File: src/rtl/background_gen.sv
// rtl/background_gen.sv - two-stage playfield background colour pipeline for the VGA path.
// Optional water shimmer animation enabled by defining BG_WATER_ANIM_EN.
module background_gen #(
    parameter int X_LEFT     = 96,
    parameter int X_RIGHT    = 544,
    parameter int BLK_LOG2   = 5,
    parameter int END_ROW    = 0,
    parameter int RIVER_TOP  = 1,
    parameter int RIVER_BOT  = 7,
    parameter int GRASS0_ROW = 7,
    parameter int GRASS1_ROW = 14,
    parameter int ANIM_DIV   = 8,
    parameter int PHASE_W    = 3
) (
    input  logic       clk,
    input  logic       rst_n,
    input  logic       frame_start,
    input  logic       freeze,
    input  logic       pix_valid,
    input  logic       on,
    input  logic [9:0] colPos,
    input  logic [9:0] rowPos,
    output logic [5:0] color,
    output logic       color_valid
);

    localparam logic [9:0] XL   = 10'(X_LEFT);
    localparam logic [9:0] XR   = 10'(X_RIGHT);
    localparam logic [9:0] ER   = 10'(END_ROW);
    localparam logic [9:0] RT   = 10'(RIVER_TOP);
    localparam logic [9:0] RB   = 10'(RIVER_BOT);
    localparam logic [9:0] G0   = 10'(GRASS0_ROW);
    localparam logic [9:0] G1   = 10'(GRASS1_ROW);
    localparam logic [5:0] BLACK = 6'b000000;
    localparam logic [5:0] BLUE  = 6'b000011;
    localparam logic [5:0] HILITE = 6'b010111;

    logic       s1_valid_q, s1_valid_d;
    logic       s1_on_q, s1_on_d;
    logic       s1_end_q, s1_end_d;
    logic       s1_river_q, s1_river_d;
    logic       s1_grass_q, s1_grass_d;
    logic [2:0] s1_p4_q, s1_p4_d;
    logic [2:0] s1_p8_q, s1_p8_d;
    logic [5:0] color_q, color_d;
    logic       color_valid_q, color_valid_d;

    logic [9:0] blk;
    logic       in_x;
    logic [9:0] col_s;

`ifdef BG_WATER_ANIM_EN
    localparam int DIV_W = (ANIM_DIV > 1) ? $clog2(ANIM_DIV) : 1;
    logic [DIV_W-1:0]   div_cnt_q, div_cnt_d;
    logic [PHASE_W-1:0] phase_q, phase_d;

    always_comb begin
        div_cnt_d = div_cnt_q;
        phase_d   = phase_q;
        if (frame_start && !freeze) begin
            if (div_cnt_q == DIV_W'(ANIM_DIV - 1)) begin
                div_cnt_d = '0;
                phase_d   = phase_q + 1'b1;
            end else begin
                div_cnt_d = div_cnt_q + 1'b1;
            end
        end
    end

    always_ff @(posedge clk or negedge rst_n) begin
        if (!rst_n) begin
            div_cnt_q <= '0;
            phase_q   <= '0;
        end else begin
            div_cnt_q <= div_cnt_d;
            phase_q   <= phase_d;
        end
    end

    // Pixel coincident with a pulse sees the registered (old) phase
    assign col_s = colPos + 10'({phase_q, 3'b000});
`else
    logic unused_anim;
    assign unused_anim = &{1'b0, frame_start, freeze};
    assign col_s = colPos;
`endif

    assign blk  = rowPos >> BLK_LOG2;
    assign in_x = (colPos >= XL) && (colPos < XR);

    always_comb begin
        s1_valid_d = pix_valid;
        s1_on_d    = pix_valid && on;
        s1_end_d   = in_x && (blk == ER);
        s1_river_d = in_x && (blk >= RT) && (blk < RB);
        s1_grass_d = in_x && ((blk == G0) || (blk == G1));
        s1_p4_d    = {colPos[2] ^ rowPos[2], colPos[3] ^ rowPos[4], colPos[4] ^ rowPos[3]};
        s1_p8_d    = {col_s[3] ^ rowPos[3], col_s[4] ^ rowPos[5], col_s[5] ^ rowPos[4]};
    end

    always_comb begin
        color_valid_d = s1_valid_q;
        color_d       = BLACK;
        if (s1_on_q) begin
            if (s1_end_q) begin
                case (s1_p4_q)
                    3'b000:  color_d = 6'b001000;
                    3'b001:  color_d = 6'b001001;
                    3'b010:  color_d = 6'b011000;
                    3'b011:  color_d = 6'b110001;
                    3'b100:  color_d = 6'b011110;
                    3'b111:  color_d = 6'b110001;
                    default: color_d = 6'b001000;
                endcase
            end else if (s1_river_q) begin
`ifdef BG_WATER_ANIM_EN
                color_d = (s1_p8_q == 3'b000) ? HILITE : BLUE;
`else
                color_d = (&{1'b1, s1_p8_q} | 1'b1) ? BLUE : HILITE;
`endif
            end else if (s1_grass_q) begin
                case (s1_p4_q)
                    3'b001, 3'b011: color_d = 6'b100000;
                    3'b101, 3'b010: color_d = 6'b010000;
                    default:        color_d = 6'b010001;
                endcase
            end
        end
    end

    always_ff @(posedge clk or negedge rst_n) begin
        if (!rst_n) begin
            s1_valid_q    <= 1'b0;
            s1_on_q       <= 1'b0;
            s1_end_q      <= 1'b0;
            s1_river_q    <= 1'b0;
            s1_grass_q    <= 1'b0;
            s1_p4_q       <= 3'b000;
            s1_p8_q       <= 3'b000;
            color_q       <= BLACK;
            color_valid_q <= 1'b0;
        end else begin
            s1_valid_q    <= s1_valid_d;
            s1_on_q       <= s1_on_d;
            s1_end_q      <= s1_end_d;
            s1_river_q    <= s1_river_d;
            s1_grass_q    <= s1_grass_d;
            s1_p4_q       <= s1_p4_d;
            s1_p8_q       <= s1_p8_d;
            color_q       <= color_d;
            color_valid_q <= color_valid_d;
        end
    end

    assign color       = color_q;
    assign color_valid = color_valid_q;

endmodule

File: config.mk
export PLATFORM = asap7
export DESIGN_NAME = background_gen
export DESIGN_NICKNAME = d
export VERILOG_FILES = /design/src/rtl/background_gen.sv
export SDC_FILE = /design/constraint.sdc
export NUM_CORES = 1
export LEC_CHECK = 0
export BUFFER_PORTS_ARGS = -buffer_cell BUFx2_ASAP7_75t_R
export CAP_MARGIN = 40
export CELL_PAD_IN_SITES_DETAIL_PLACEMENT = 0
export CELL_PAD_IN_SITES_GLOBAL_PLACEMENT = 1
export CORE_ASPECT_RATIO = 0.75
export CORE_MARGIN = 1
export CORE_UTILIZATION = 30
export CORNER = TC
export DETAILED_ROUTE_END_ITERATION = 10
export PLACE_DENSITY_LB_ADDON = 0.1
export SLEW_MARGIN = 15
export SYNTH_ARGS = -nofsm -noshare
export SYNTH_HDL_FRONTEND = slang
export SYNTH_SLANG_ARGS = --single-unit
File: constraint.sdc
# times in ps, capacitances in fF
create_clock -name clk -period 240 [get_ports clk]
set_clock_uncertainty 20 [all_clocks]
set_input_delay 24 -clock clk [delete_from_list [all_inputs] [get_ports clk]]
set_output_delay 24 -clock clk [all_outputs]
set_load 2 [all_outputs]
# ---- Yosys cells after proc, flatten, opt, wreduce, memory -nomap -nowiden
# Index checks and enable logic that the tools add are counted.
dict set report totals {
  latchBits 0
  memories 0
  ram_bits 0
  register_bits 15
  inputBits 26
  mem_bits_ro 0
}
dict set report classes {
  n_mux 6
  n_reduce_logical 11
  shifts 0
  order_cmp 4
  bitwise 3
  mul 0
  eq_ne 8
  add_sub_neg 0
  n_div 0
}
# cell n
set op_table {}
lappend op_table {{$mux 6} 4}
lappend op_table {{$pmux 6 s4} 1}
lappend op_table {{$pmux 6 s2} 1}
lappend op_table {{$ge 10x7->1 const B} 1}
lappend op_table {{$logic_not 10->1} 1}
lappend op_table {{$lt 10x10->1 const B} 1}
lappend op_table {{$eq 3x3->1 const B} 3}
lappend op_table {{$eq 3x2->1 const B} 2}
lappend op_table {{$logic_and 1x1->1} 6}
lappend op_table {{$reduce_or 2->1} 3}
lappend op_table {{$eq 5x3->1 const B} 1}
lappend op_table {{$eq 5x4->1 const B} 1}
lappend op_table {{$ge 5x1->1 const B} 1}
lappend op_table {{$lt 5x3->1 const B} 1}
lappend op_table {{$eq 3x1->1 const B} 1}
lappend op_table {{$xor 1x1->1} 3}
lappend op_table {{$logic_or 1x1->1} 1}

# ---- Longest topological paths before layout
# Gate-level depths: netlist (run 1).
dict set report depth {
  ltp_word 7
  mapped_depth 4
  ltp_nobuf 4
}

# ---- Least setup slack after synthesis (run 1)
# No wires, ideal clock.
dict set report synth_timing {
  path_kind {reg-to-reg}
  from {register s1_end_q}
  to {register color_q[4] (netlist: color[4])}
  synth_period_minus_slack_ps 207.7
  stages_incl_launch_ff 5
  arrival_time_ps 168.0
  slack_ps 32.3
  required_time_ps 200.3
  cell_sequence {DFFASRHQNx1 INVx1 OA211x2 NOR2x1 OA211x2}
}
dict set report synth_between {
  elab_chain_cells 2
}
# element line_no
set synth_rtl {}
lappend synth_rtl {{start: declaration} 40} ;# logic s1_end_q, s1_end_d;
lappend synth_rtl {{start signal: assignment} 145} ;# s1_end_q <= s1_end_d;
lappend synth_rtl {{$mux 6} 105} ;# if (s1_end_q) begin
lappend synth_rtl {{$mux 6} 104} ;# if (s1_on_q) begin
lappend synth_rtl {{named net color_d[4]} 45} ;# logic [5:0] color_q, color_d;
lappend synth_rtl {{end signal: assignment} 150} ;# color_q <= color_d;
lappend synth_rtl {{end: declaration} 45}
# The timed path passes the listed nets, and every way through them passes these cells.

# ---- Worst setup path in the final report (run 1)
dict set report layout_timing {
  from {register s1_p4_q[1]}
  to {register color_q[4] (netlist: color[4])}
}
dict set report layout_between {
  elab_chain_cells 7
}
# element line_no
set layout_rtl {}
lappend layout_rtl {{start: declaration} 43} ;# logic [2:0] s1_p4_q, s1_p4_d;
lappend layout_rtl {{start signal: assignment} 148} ;# s1_p4_q <= s1_p4_d;
lappend layout_rtl {{$eq 3x3->1, or another cell as far along} 122} ;# case (s1_p4_q)
lappend layout_rtl {{$reduce_or 2->1} 122}
lappend layout_rtl {{$pmux 6 s2} 122}
lappend layout_rtl {{$mux 6} 121} ;# end else if (s1_grass_q) begin
lappend layout_rtl {{$mux 6} 115} ;# end else if (s1_river_q) begin
lappend layout_rtl {{$mux 6 (*)} 105}
lappend layout_rtl {{$mux 6 (*)} 104}
lappend layout_rtl {{named net color_d[4]} 45}
# The timed path passes the listed nets; every way through them passes the cells marked *.

==> impl_metrics.toml, run 1 <==
[timing]
final.min_clock_period_ps = 212.2
slew_headroom_pct = 79.98
rsz0062_at_grt = "no"
tns_ps = 0
fmax_mhz = 4712
timing.final.crit_share_pct = 88.43
drv_slew = 0
hold_violations = 0
max_slew.worst_pin.slew_ps = 64.07
setup_viol_count_final = 0

[layout]
layout.nets = 166
postLayoutCoreUtil_pct = 49.96
diodes = 0
drive_above_1_share_pct = 53.96
areaGrowthSynthToFinish_pct = 59.05
mostFrequentLayoutCell = "BUFx2"
mostFrequentLayoutCells = "56 x BUFx2, 17 x INVx1, 15 x DFFASRHQNx1, 15 x TIEHIx1, 5 x OA211x2"
fin_cells = 175
fin_area_um2 = 16.26

[routing]
via_per_inst = 4.714
via_count = 825
post_drt_wl_per_cell_um = 0.9829
wirelength_um = 172
ant_nets = 0
drc = 0
wl_m4_um = 14
wl_m2_um = 57
dr.first_iter.drc_count = 23
firstDrtPassIters = 2
route.m3.wl_um = 84

[place]
dpl-instance-area_um2 = 13.87
portBuffers = 26
gp_congestion = 0.4568
dp_hpwl_um = 131.2
numPlacedInstances = 144

[floorplan]
ioPinCount = 33
die-area_um2 = 61.64
coreArea_um2 = 32.54
die_w_um = 8.739
die_height_um = 7.054
rows = 18
initial_utilization_pct = 31.41

[hold_path]
hold_class = "input port to flip-flop"
min_path_cells = 4
min_from = "colPos[9]"
holdPathEnd = "s1_end_q$_DFF_PN0_"

[pwr]
p_seq_share_pct = 40.1
p_clk_share_pct = 39.0
p_comb_share_pct = 21.0
switchingPower_uw = 38.06
ir_drop_mv = 2.384
p_sw_share_pct = 27.97
intPower_uw = 98.00
power_density_nw_per_um2 = 8370
leakage_uw = 0.01122

[synth]
post_synth_xor_area_fraction_pct = 6.277
synth_top_area_share_pct = 55.63
yosys_warnings = 1
yosys.area_share.adder_pct = 0
synth_compound_area_share_pct = 13.98
synth_cell_types = 17
synth_comb_area_leader = "simple AND/OR/NAND/NOR gates"
synth-seq-cells = 15
synth_area_um2 = 10.22
synth_simple_gate_area_share_pct = 16.41
synth_seq_area_share_pct = 55.63
postSynthCellCount = 67
yosysTopAreaCell = "DFFASRHQNx1"
ys_top_cells_by_area = "DFFASRHQNx1 56%, INVx1 7.3%, XOR2x2 6.3%"
synth.avg_cell_area_um2 = 0.1526

[clocking]
path_clk_slew_ps = 27
clkLatencyLatePin_ps = 43
cts_sinks = 15
cts_buffer_depth = 2
cts_tree = "built"
cts_buffers = 3
cts-resized-gates = 0
cts.htree.levels = 1
clock-root-buffer = "BUFx2"

[run_status]
status = "finished clean"

[global_route]
overflow = 0
grt_usage_pct = 3.821
first_global_vias = 823
grt_pass1_wl_um = 302
grt_start_max_net_pins = 16

[setup_path]
required_ps = 246
timing.rr.end = "color[4]$_DFF_PN0_"
worstPathArrival_ps = 218
start_kind = "flip-flop"
path_class = "flip-flop to flip-flop"
r2r_start = "s1_p4_q[1]$_DFF_PN0_"
reg2reg_slack_ps = 28
critPathMaxFanout = 7
crit_path_end_kind = "flip-flop"
rr_worst_depth = 3

[flow_run]
maxCapViolations = 0
[worst max-delay path, stage by stage (launching register included)]
cell and delay [ps]:
DFFASRHQNx1 86, OA211x2 52, NOR2x1 11, OA211x2 26
[flip-flops by register name (all words and copies together) (netlist names)]
name           cells
s1_grass_q         1
color              6
s1_river_q         1
s1_on_q            1
s1_end_q           1
color_valid_d      1
s1_p4_q            3
color_valid        1
[cells by family after synthesis]
logic type	Yosys count
compound gates	12
other cells	1
buf+inv	17
flops	15
simple gates	18
xor+xnor	4
[stage by stage]
stage	hold WS (ps)	setup WS (ps)	total power, uW
6_report	4.222	27.76	136.1
5_1_grt	2.437	20.77	141.1
4_1_cts	2.525	26.82	137.5
3_5_place_dp	10.57	33.29	76.83
3_3_place_gp	10.40	33.96	76.55
2_1_floorplan	-17.16	32.33	67.17
[routing by layer]
metal | GRT usage, % | vias to the layer above | part of all wire (%)
M1 | - | 344 | -
M2 | 6.006 | 420 | 33
M3 | 8.320 | 45 | 49
M4 | 1.987 | 16 | 8.1
M5 | 2.564 | 0 | 8.7
M6 | 0 | 0 | 0
M7 | 0 | - | 0
[worst max path at each step]
| stage | start | to | slack [ps] | cells past startpoint |
|---|---|---|---|---|
| 3_3_place_gp | s1_p4_q[1]$_DFF_PN0_ | color[0]$_DFF_PN0_ | 34 | 3 |
| 3_5_place_dp | s1_p4_q[1]$_DFF_PN0_ | color[4]$_DFF_PN0_ | 33 | 3 |
| 6_report | s1_p4_q[1]$_DFF_PN0_ | color[4]$_DFF_PN0_ | 28 | 3 |
| 4_1_cts | s1_p4_q[1]$_DFF_PN0_ | color[4]$_DFF_PN0_ | 27 | 3 |
| 5_1_grt | s1_p4_q[1]$_DFF_PN0_ | color[4]$_DFF_PN0_ | 21 | 3 |
| 2_1_floorplan | s1_end_q$_DFF_PN0_ | color[4]$_DFF_PN0_ | 32 | 4 |
[power groups by stage]
stage,logic [uW],registers [uW],clock network (uW)
after floorplan,11.6,55.6,0
after global placement,20.5,56.1,0
after detailed placement,20.8,56.1,0
after CTS,28.5,54.5,54.5
after global routing,30.1,54.9,56.2
final,28.5,54.5,53.0
[layout make-up]
cell class,count,area [um2]
Tie cell,15,0.6561
Multi-Input combinational cell,34,3.747
Inverter,17,0.7436
Timing Repair Buffer,54,3.951
Clock buffer,4,0.4228
Sequential cell,15,5.686
Tap cell,36,1.050
Fill cell,177,16.29
[what timing repair did]
| item | in CTS | in global routing |
|---|---|---|
| hold endpoints to repair | 23 | 0 |
| hold buffers | 27 | 0 |
| setup buffers | 0 | 0 |
[synth_stat cells (all sizes together)]
cell,n
OR2,1
AND4,4
NAND2,1
AOI211,2
INV,17
OA21,2
NOR2,4
AND3,2
XOR2,4
TIEHI,1
OAI21,1
OA211,5
AND2,2
AO21,2
DFFASRHQN,15
OR3,4
No activity file was read; power rests on OpenSTA's default activity.
==> run 2, diff against run 1 <==
ABC_AREA = 1   (was not set)
BUFFER_PORTS_ARGS = not set   (was -buffer_cell BUFx2_ASAP7_75t_R)
DONT_BUFFER_PORTS = 1   (was not set)
==> run 2 against run 1 <==
Routed wire length down 7.6%. Sequential power about the same. Fmax up 9.0%. Clock power up 1%. Worst hold slack worse by 1.8 ps. Cell count down 4.6%. Setup slack better by 18 ps. Die area up 5.6%. Sequential share of layout area up 1.1 points. Via count down 9.6%. Largest cell class unchanged.
==> impl_metrics.toml, run 2 <==
[timing]
tns_ps = 0
hold_violations = 0
drv_slew = 0
slew_headroom_pct = 80.10
final.min_clock_period_ps = 194.7
setup_viol_count_final = 0
timing.final.crit_share_pct = 81.10
max_slew.worst_pin.slew_ps = 63.67
fmax_mhz = 5137
rsz0062_at_grt = "no"

[routing]
ant_nets = 0
drc = 0
wirelength_um = 159
firstDrtPassIters = 2
post_drt_wl_per_cell_um = 0.9521
via_per_inst = 4.467
dr.first_iter.drc_count = 2
via_count = 746

[global_route]
grt_use_m2_pct = 6.338
overflow = 0
grt_util_m3_pct = 7.496
grt_pass1_wl_um = 291
first_global_vias = 791
grt_usage_pct = 3.632
grt_util_m4_pct = 1.612
grt_start_max_net_pins = 16
gr-max-usage-layer = "M3"

[place]
dp_hpwl_um = 121.6
gp_congestion = 0.4714
portBuffers = 0

[clocking]
cts_buffer_depth = 2
cts.htree.levels = 1
cts_tree = "built"
clock-root-buffer = "BUFx2"
cts_sinks = 15
post_cts.repair.setup_buffers = 0
postCtsHoldBufs = 36
cts_buffers = 3
cts-resized-gates = 0
clkLatencyLatePin_ps = 43
path_clk_slew_ps = 27

[synth]
yosys_warnings = 1
synth-seq-cells = 15
synth.avg_cell_area_um2 = 0.1466
ys_top_cells_by_area = "DFFASRHQNx1 52%, OAI21x1 7.4%, NOR2x1 7.2%"
yosysMostFrequentCell = "DFFASRHQNx1"
synth_cell_types = 19
synth_top_area_share_pct = 51.72
synth_common_cells = "15 x DFFASRHQNx1, 13 x INVx1, 9 x NOR2x1"
ys.flop_type = "DFFASRHQNx1"
yosysTopAreaCell = "DFFASRHQNx1"
synth_seq_area_share_pct = 51.72
synth_area_um2 = 10.99
synthArstFlopShare_pct = 100.0
postSynthCellCount = 75

[floorplan]
die_w_um = 8.989
ioPinCount = 33
die-area_um2 = 65.10
die_height_um = 7.242
coreArea_um2 = 35.46
initial_utilization_pct = 31.00
rows = 19

[setup_path]
start_kind = "flip-flop"
worstPathArrival_ps = 199
required_ps = 244
crit_path_end_kind = "flip-flop"
path_class = "flip-flop to flip-flop"
critPathMaxFanout = 3

[layout]
mostFrequentLayoutCell = "BUFx2"
areaGrowthSynthToFinish_pct = 43.37
largest_register_ffs = 6
diodes = 0
mostFrequentLayoutCells = "39 x BUFx2, 15 x DFFASRHQNx1, 15 x TIEHIx1"
layout.nets = 156
nFillCells = 202
drive_above_1_share_pct = 44.96

[pwr]
power_uw = 136.4
ir_drop_mv = 2.057
leakage_uw = 0.01035
power_density_nw_per_um2 = 8653

[run_status]
status = "finished clean"

[hold_path]
hold_class = "input port to flip-flop"

[flow_run]
maxCapViolations = 0
run 2: changes by cell type after synthesis, sizes merged:
| cell | before | now |
|---|---|---|
| NOR2 | 4 | 11 |
| NAND2 | 1 | 7 |
| OAI21 | 1 | 7 |
| OA211 | 5 | 0 |
| AND4 | 4 | 0 |
| AOI21 | 0 | 3 |
| OR3 | 4 | 1 |
| AOI211 | 2 | 0 |
| AND3 | 2 | 1 |
| AO21 | 2 | 1 |
| INV | 17 | 18 |
| OR4 | 0 | 1 |
run 2: layout make-up:
cell class,count,area (um2),area share (%)
clock buffer,4,0.4228,2.683
multi-input combinational,41,4.389,27.84
tap,38,1.108,7.031
timing repair buffer,36,2.624,16.65
sequential,15,5.686,36.08
tie,15,0.6561,4.163
inverter,18,0.8748,5.550
run 2: metrics by stage:
step           setup WS (ps)  cells  cell area (um2)  utilization [%]  hold slack [ps]
2_1_floorplan          49.57     89            11.61                -           -17.16
3_3_place_gp           44.38    127            12.71            35.86           -16.92
3_5_place_dp           45.02    127            12.71            35.86           -16.96
4_1_cts                45.36    167            15.76            44.45           0.5244
5_1_grt                41.45    167            15.76            44.45            1.516
6_report               45.35    167            15.76            44.45            2.376
run 2: final timing paths:
check	from	end	slack, ps	cells after the start
worst min register to register	color_valid_d$_DFF_PN0_	color_valid$_DFF_PN0_	26	1
max in group asynchronous	rst_n	color_valid_d$_DFF_PN0_	172	4
worst max register to register	s1_p4_q[0]$_DFF_PN0_	color[1]$_DFF_PN0_	45	3
min in group asynchronous	rst_n	color[0]$_DFF_PN0_	7	4
worst max-delay path	s1_p4_q[0]$_DFF_PN0_	color[1]$_DFF_PN0_	45	3
worst min-delay path	rowPos[6]	s1_end_q$_DFF_PN0_	2	4
run 2: cell families (layout without fill, tap and decap cells):
logic type	after synthesis	count (layout)	synth area share, %
buffers and inverters	18	58	7.958
XOR/XNOR	4	4	5.968
flip-flops	15	15	51.72
AO/OA/AOI/OAI	13	13	13.40
other	1	15	0.3979
AND/OR/NAND/NOR	24	24	20.56
run 2: worst max-delay path: stages, from the launching register on:
cell and delay [ps]:
DFFASRHQNx1 79, NAND2x1 15, OR4x2 51, OAI21x1 11
run 2: routing by layer:
metal / routed length [um] / up-vias
M7: 0 / -
M4: 16 / 14
M6: 0 / 0
M3: 76 / 33
M5: 10 / 0
M2: 56 / 384
M1: - / 315
run 2: where the power goes:
group	leakage [uW]	internal [uW]	switching (uW)
clock	0.000512	30.2	23.4
combinational	0.00750	14.6	13.8
sequential	0.00234	50.9	3.41
total	0.0103	95.7	40.7
==> run 3, diff against run 2 <==
clock period = 165 ps   (was 240 ps; I/O delays follow)
==> run 3 against run 2 <==
The flow now finishes with violations (setup timing). Clock-buffer cell count unchanged. Setup slack got worse by 76 ps. Sequential cell count unchanged. Routed wire length increased by 13%. Die area unchanged. Critical path depth unchanged. First-iteration DRC count increased by 100%. Clock power increased by 47%. Register-to-register slack got worse by 76 ps. Total power increased by 51%. Cell count increased by 7.8%. Critical endpoint is now color[4]$_DFF_PN0_.
==> impl_metrics.toml, run 3 (same netlist as run 2, synthesis figures left out) <==
[timing]
timing.final.crit_share_pct = 118.5
tns_ps = -160.3
fin_hold_ws_ps = 5.767
rsz0062_at_grt = "yes"
final.min_clock_period_ps = 195.6
max_slew.worst_pin.slew_ps = 64.16
slew_headroom_pct = 79.95
setup_viol_count_final = 6
hold_violations = 0
drv_slew = 0
setup_slack_ps = -30.61
fmax_mhz = 5112

[routing]
firstDrtPassIters = 2
ant_nets = 0
post_drt_wl_per_cell_um = 0.9944
dr.first_iter.drc_count = 4
via_count = 774
drc = 0
wirelength_um = 179
via_per_inst = 4.300

[run_status]
status = "complete, but fails checks"
failed_checks = "setup timing"

[floorplan]
die-area_um2 = 65.10
rows = 19
die_w_um = 8.989
coreArea_um2 = 35.46
die_height_um = 7.242
initial_utilization_pct = 31.00
ioPinCount = 33

[global_route]
grt_usage_pct = 4.012
grt_pass1_wl_um = 329
first_global_vias = 862
overflow = 0
grt_start_max_net_pins = 16

[place]
dpl-instance-area_um2 = 13.24
gp_congestion = 0.4765
portBuffers = 0
place_ws_ps = -28.31
dp_hpwl_um = 133.2

[pwr]
p_sw_share_pct = 29.76
intPower_uw = 144.8
ir_drop_mv = 3.324
p_comb_share_pct = 23.7
switchingPower_uw = 61.35
p_seq_share_pct = 38.1
p_clk_share_pct = 38.2
power_uw = 206.2
power_density_nw_per_um2 = 12270
leakage_uw = 0.01171

[setup_path]
startpoint = "s1_p4_q[0]$_DFF_PN0_"
cp_cell_sequence = "NAND2x1 > OR4x2 > OAI21x1"
required_ps = 170
critPathMaxStageDelay_ps = 80
critPathMaxFanout = 3
cp_slowest_cell = "DFFASRHQNx1"
path_class = "flip-flop to flip-flop"
worstPathArrival_ps = 200
crit_path_end_kind = "flip-flop"
r2r_start = "s1_p4_q[0]$_DFF_PN0_"
start_kind = "flip-flop"

[layout]
mostFrequentLayoutCells = "46 x BUFx2, 15 x DFFASRHQNx1, 15 x TIEHIx1"
fin_area_um2 = 16.80
layout.nets = 169
largest_register_ffs = 6
areaGrowthSynthToFinish_pct = 52.79
diodes = 0
drive_above_1_share_pct = 50.00
mostFrequentLayoutCell = "BUFx2"

[clocking]
path_clk_slew_ps = 30
cts.htree.levels = 1
cts_buffer_depth = 2
clock-root-buffer = "BUFx2"
cts_buffers = 3
clkLatencyLatePin_ps = 44
cts-resized-gates = 0
cts_sinks = 15
cts_tree = "built"

[flow_run]
maxCapViolations = 0

[hold_path]
hold_class = "input port to flip-flop"
min_from = "colPos[3]"
[run 3: final cells by class]
cell class                      count  area (um2)
Multi-Input combinational cell     41       4.389
Tie cell                           15      0.6561
Fill cell                         201       18.66
Clock buffer                        4      0.4228
Inverter                           18      0.8748
Timing Repair Buffer               49       3.660
Tap cell                           38       1.108
Sequential cell                    15       5.686
[run 3: path summary, 6_finish.rpt]
path / end / cells past startpoint / slack [ps]
min: s1_p4_q[1]$_DFF_PN0_ / 4 / 6
max: color[4]$_DFF_PN0_ / 3 / -31
min in group asynchronous: s1_grass_q$_DFF_PN0_ / 5 / 15
min reg2reg: color_valid$_DFF_PN0_ / 1 / 25
max in group asynchronous: color[2]$_DFF_PN0_ / 5 / 86
max reg2reg: color[4]$_DFF_PN0_ / 3 / -31
[run 3: through the flow]
step / cells / util (%)
floorplan: 89 / -
global placement: 133 / 37.34
detailed placement: 133 / 37.34
CTS: 179 / 47.16
global route: 180 / 47.37
finish: 180 / 47.37
[run 3: worst max-delay path, delay by kind of cell (launching register included)]
| kind | cells | cell delay (ps) |
|---|---|---|
| flip-flops | 1 | 80 |
| AND/OR/NAND/NOR | 2 | 65 |
| AO/OA/AOI/OAI | 1 | 11 |
[run 3: timing repair]
action,4_1_cts,5_1_grt
hold endpoints to repair,23,1
setup endpoints to repair,6,6
pin swaps,0,1
hold buffers,42,1
setup buffers,0,0
[run 3: power by group through the flow]
stage / logic (uW) / registers (uW) / clock network (uW)
6_report: 48.9 / 78.5 / 78.8
5_1_grt: 51.6 / 78.8 / 84.3
4_1_cts: 48.6 / 78.5 / 80.4
3_5_place_dp: 27.5 / 80.8 / 0
3_3_place_gp: 27.3 / 80.8 / 0
2_1_floorplan: 21.0 / 80.8 / 0
[run 3: metal layers]
metal	GRT usage [%]	part of all wire (%)	wire length (um)
M2	6.757	36	65
M3	8.363	45	81
M4	2.579	9.5	17
M5	2.094	7.8	14
M6	0	0	0
M7	0	0	0
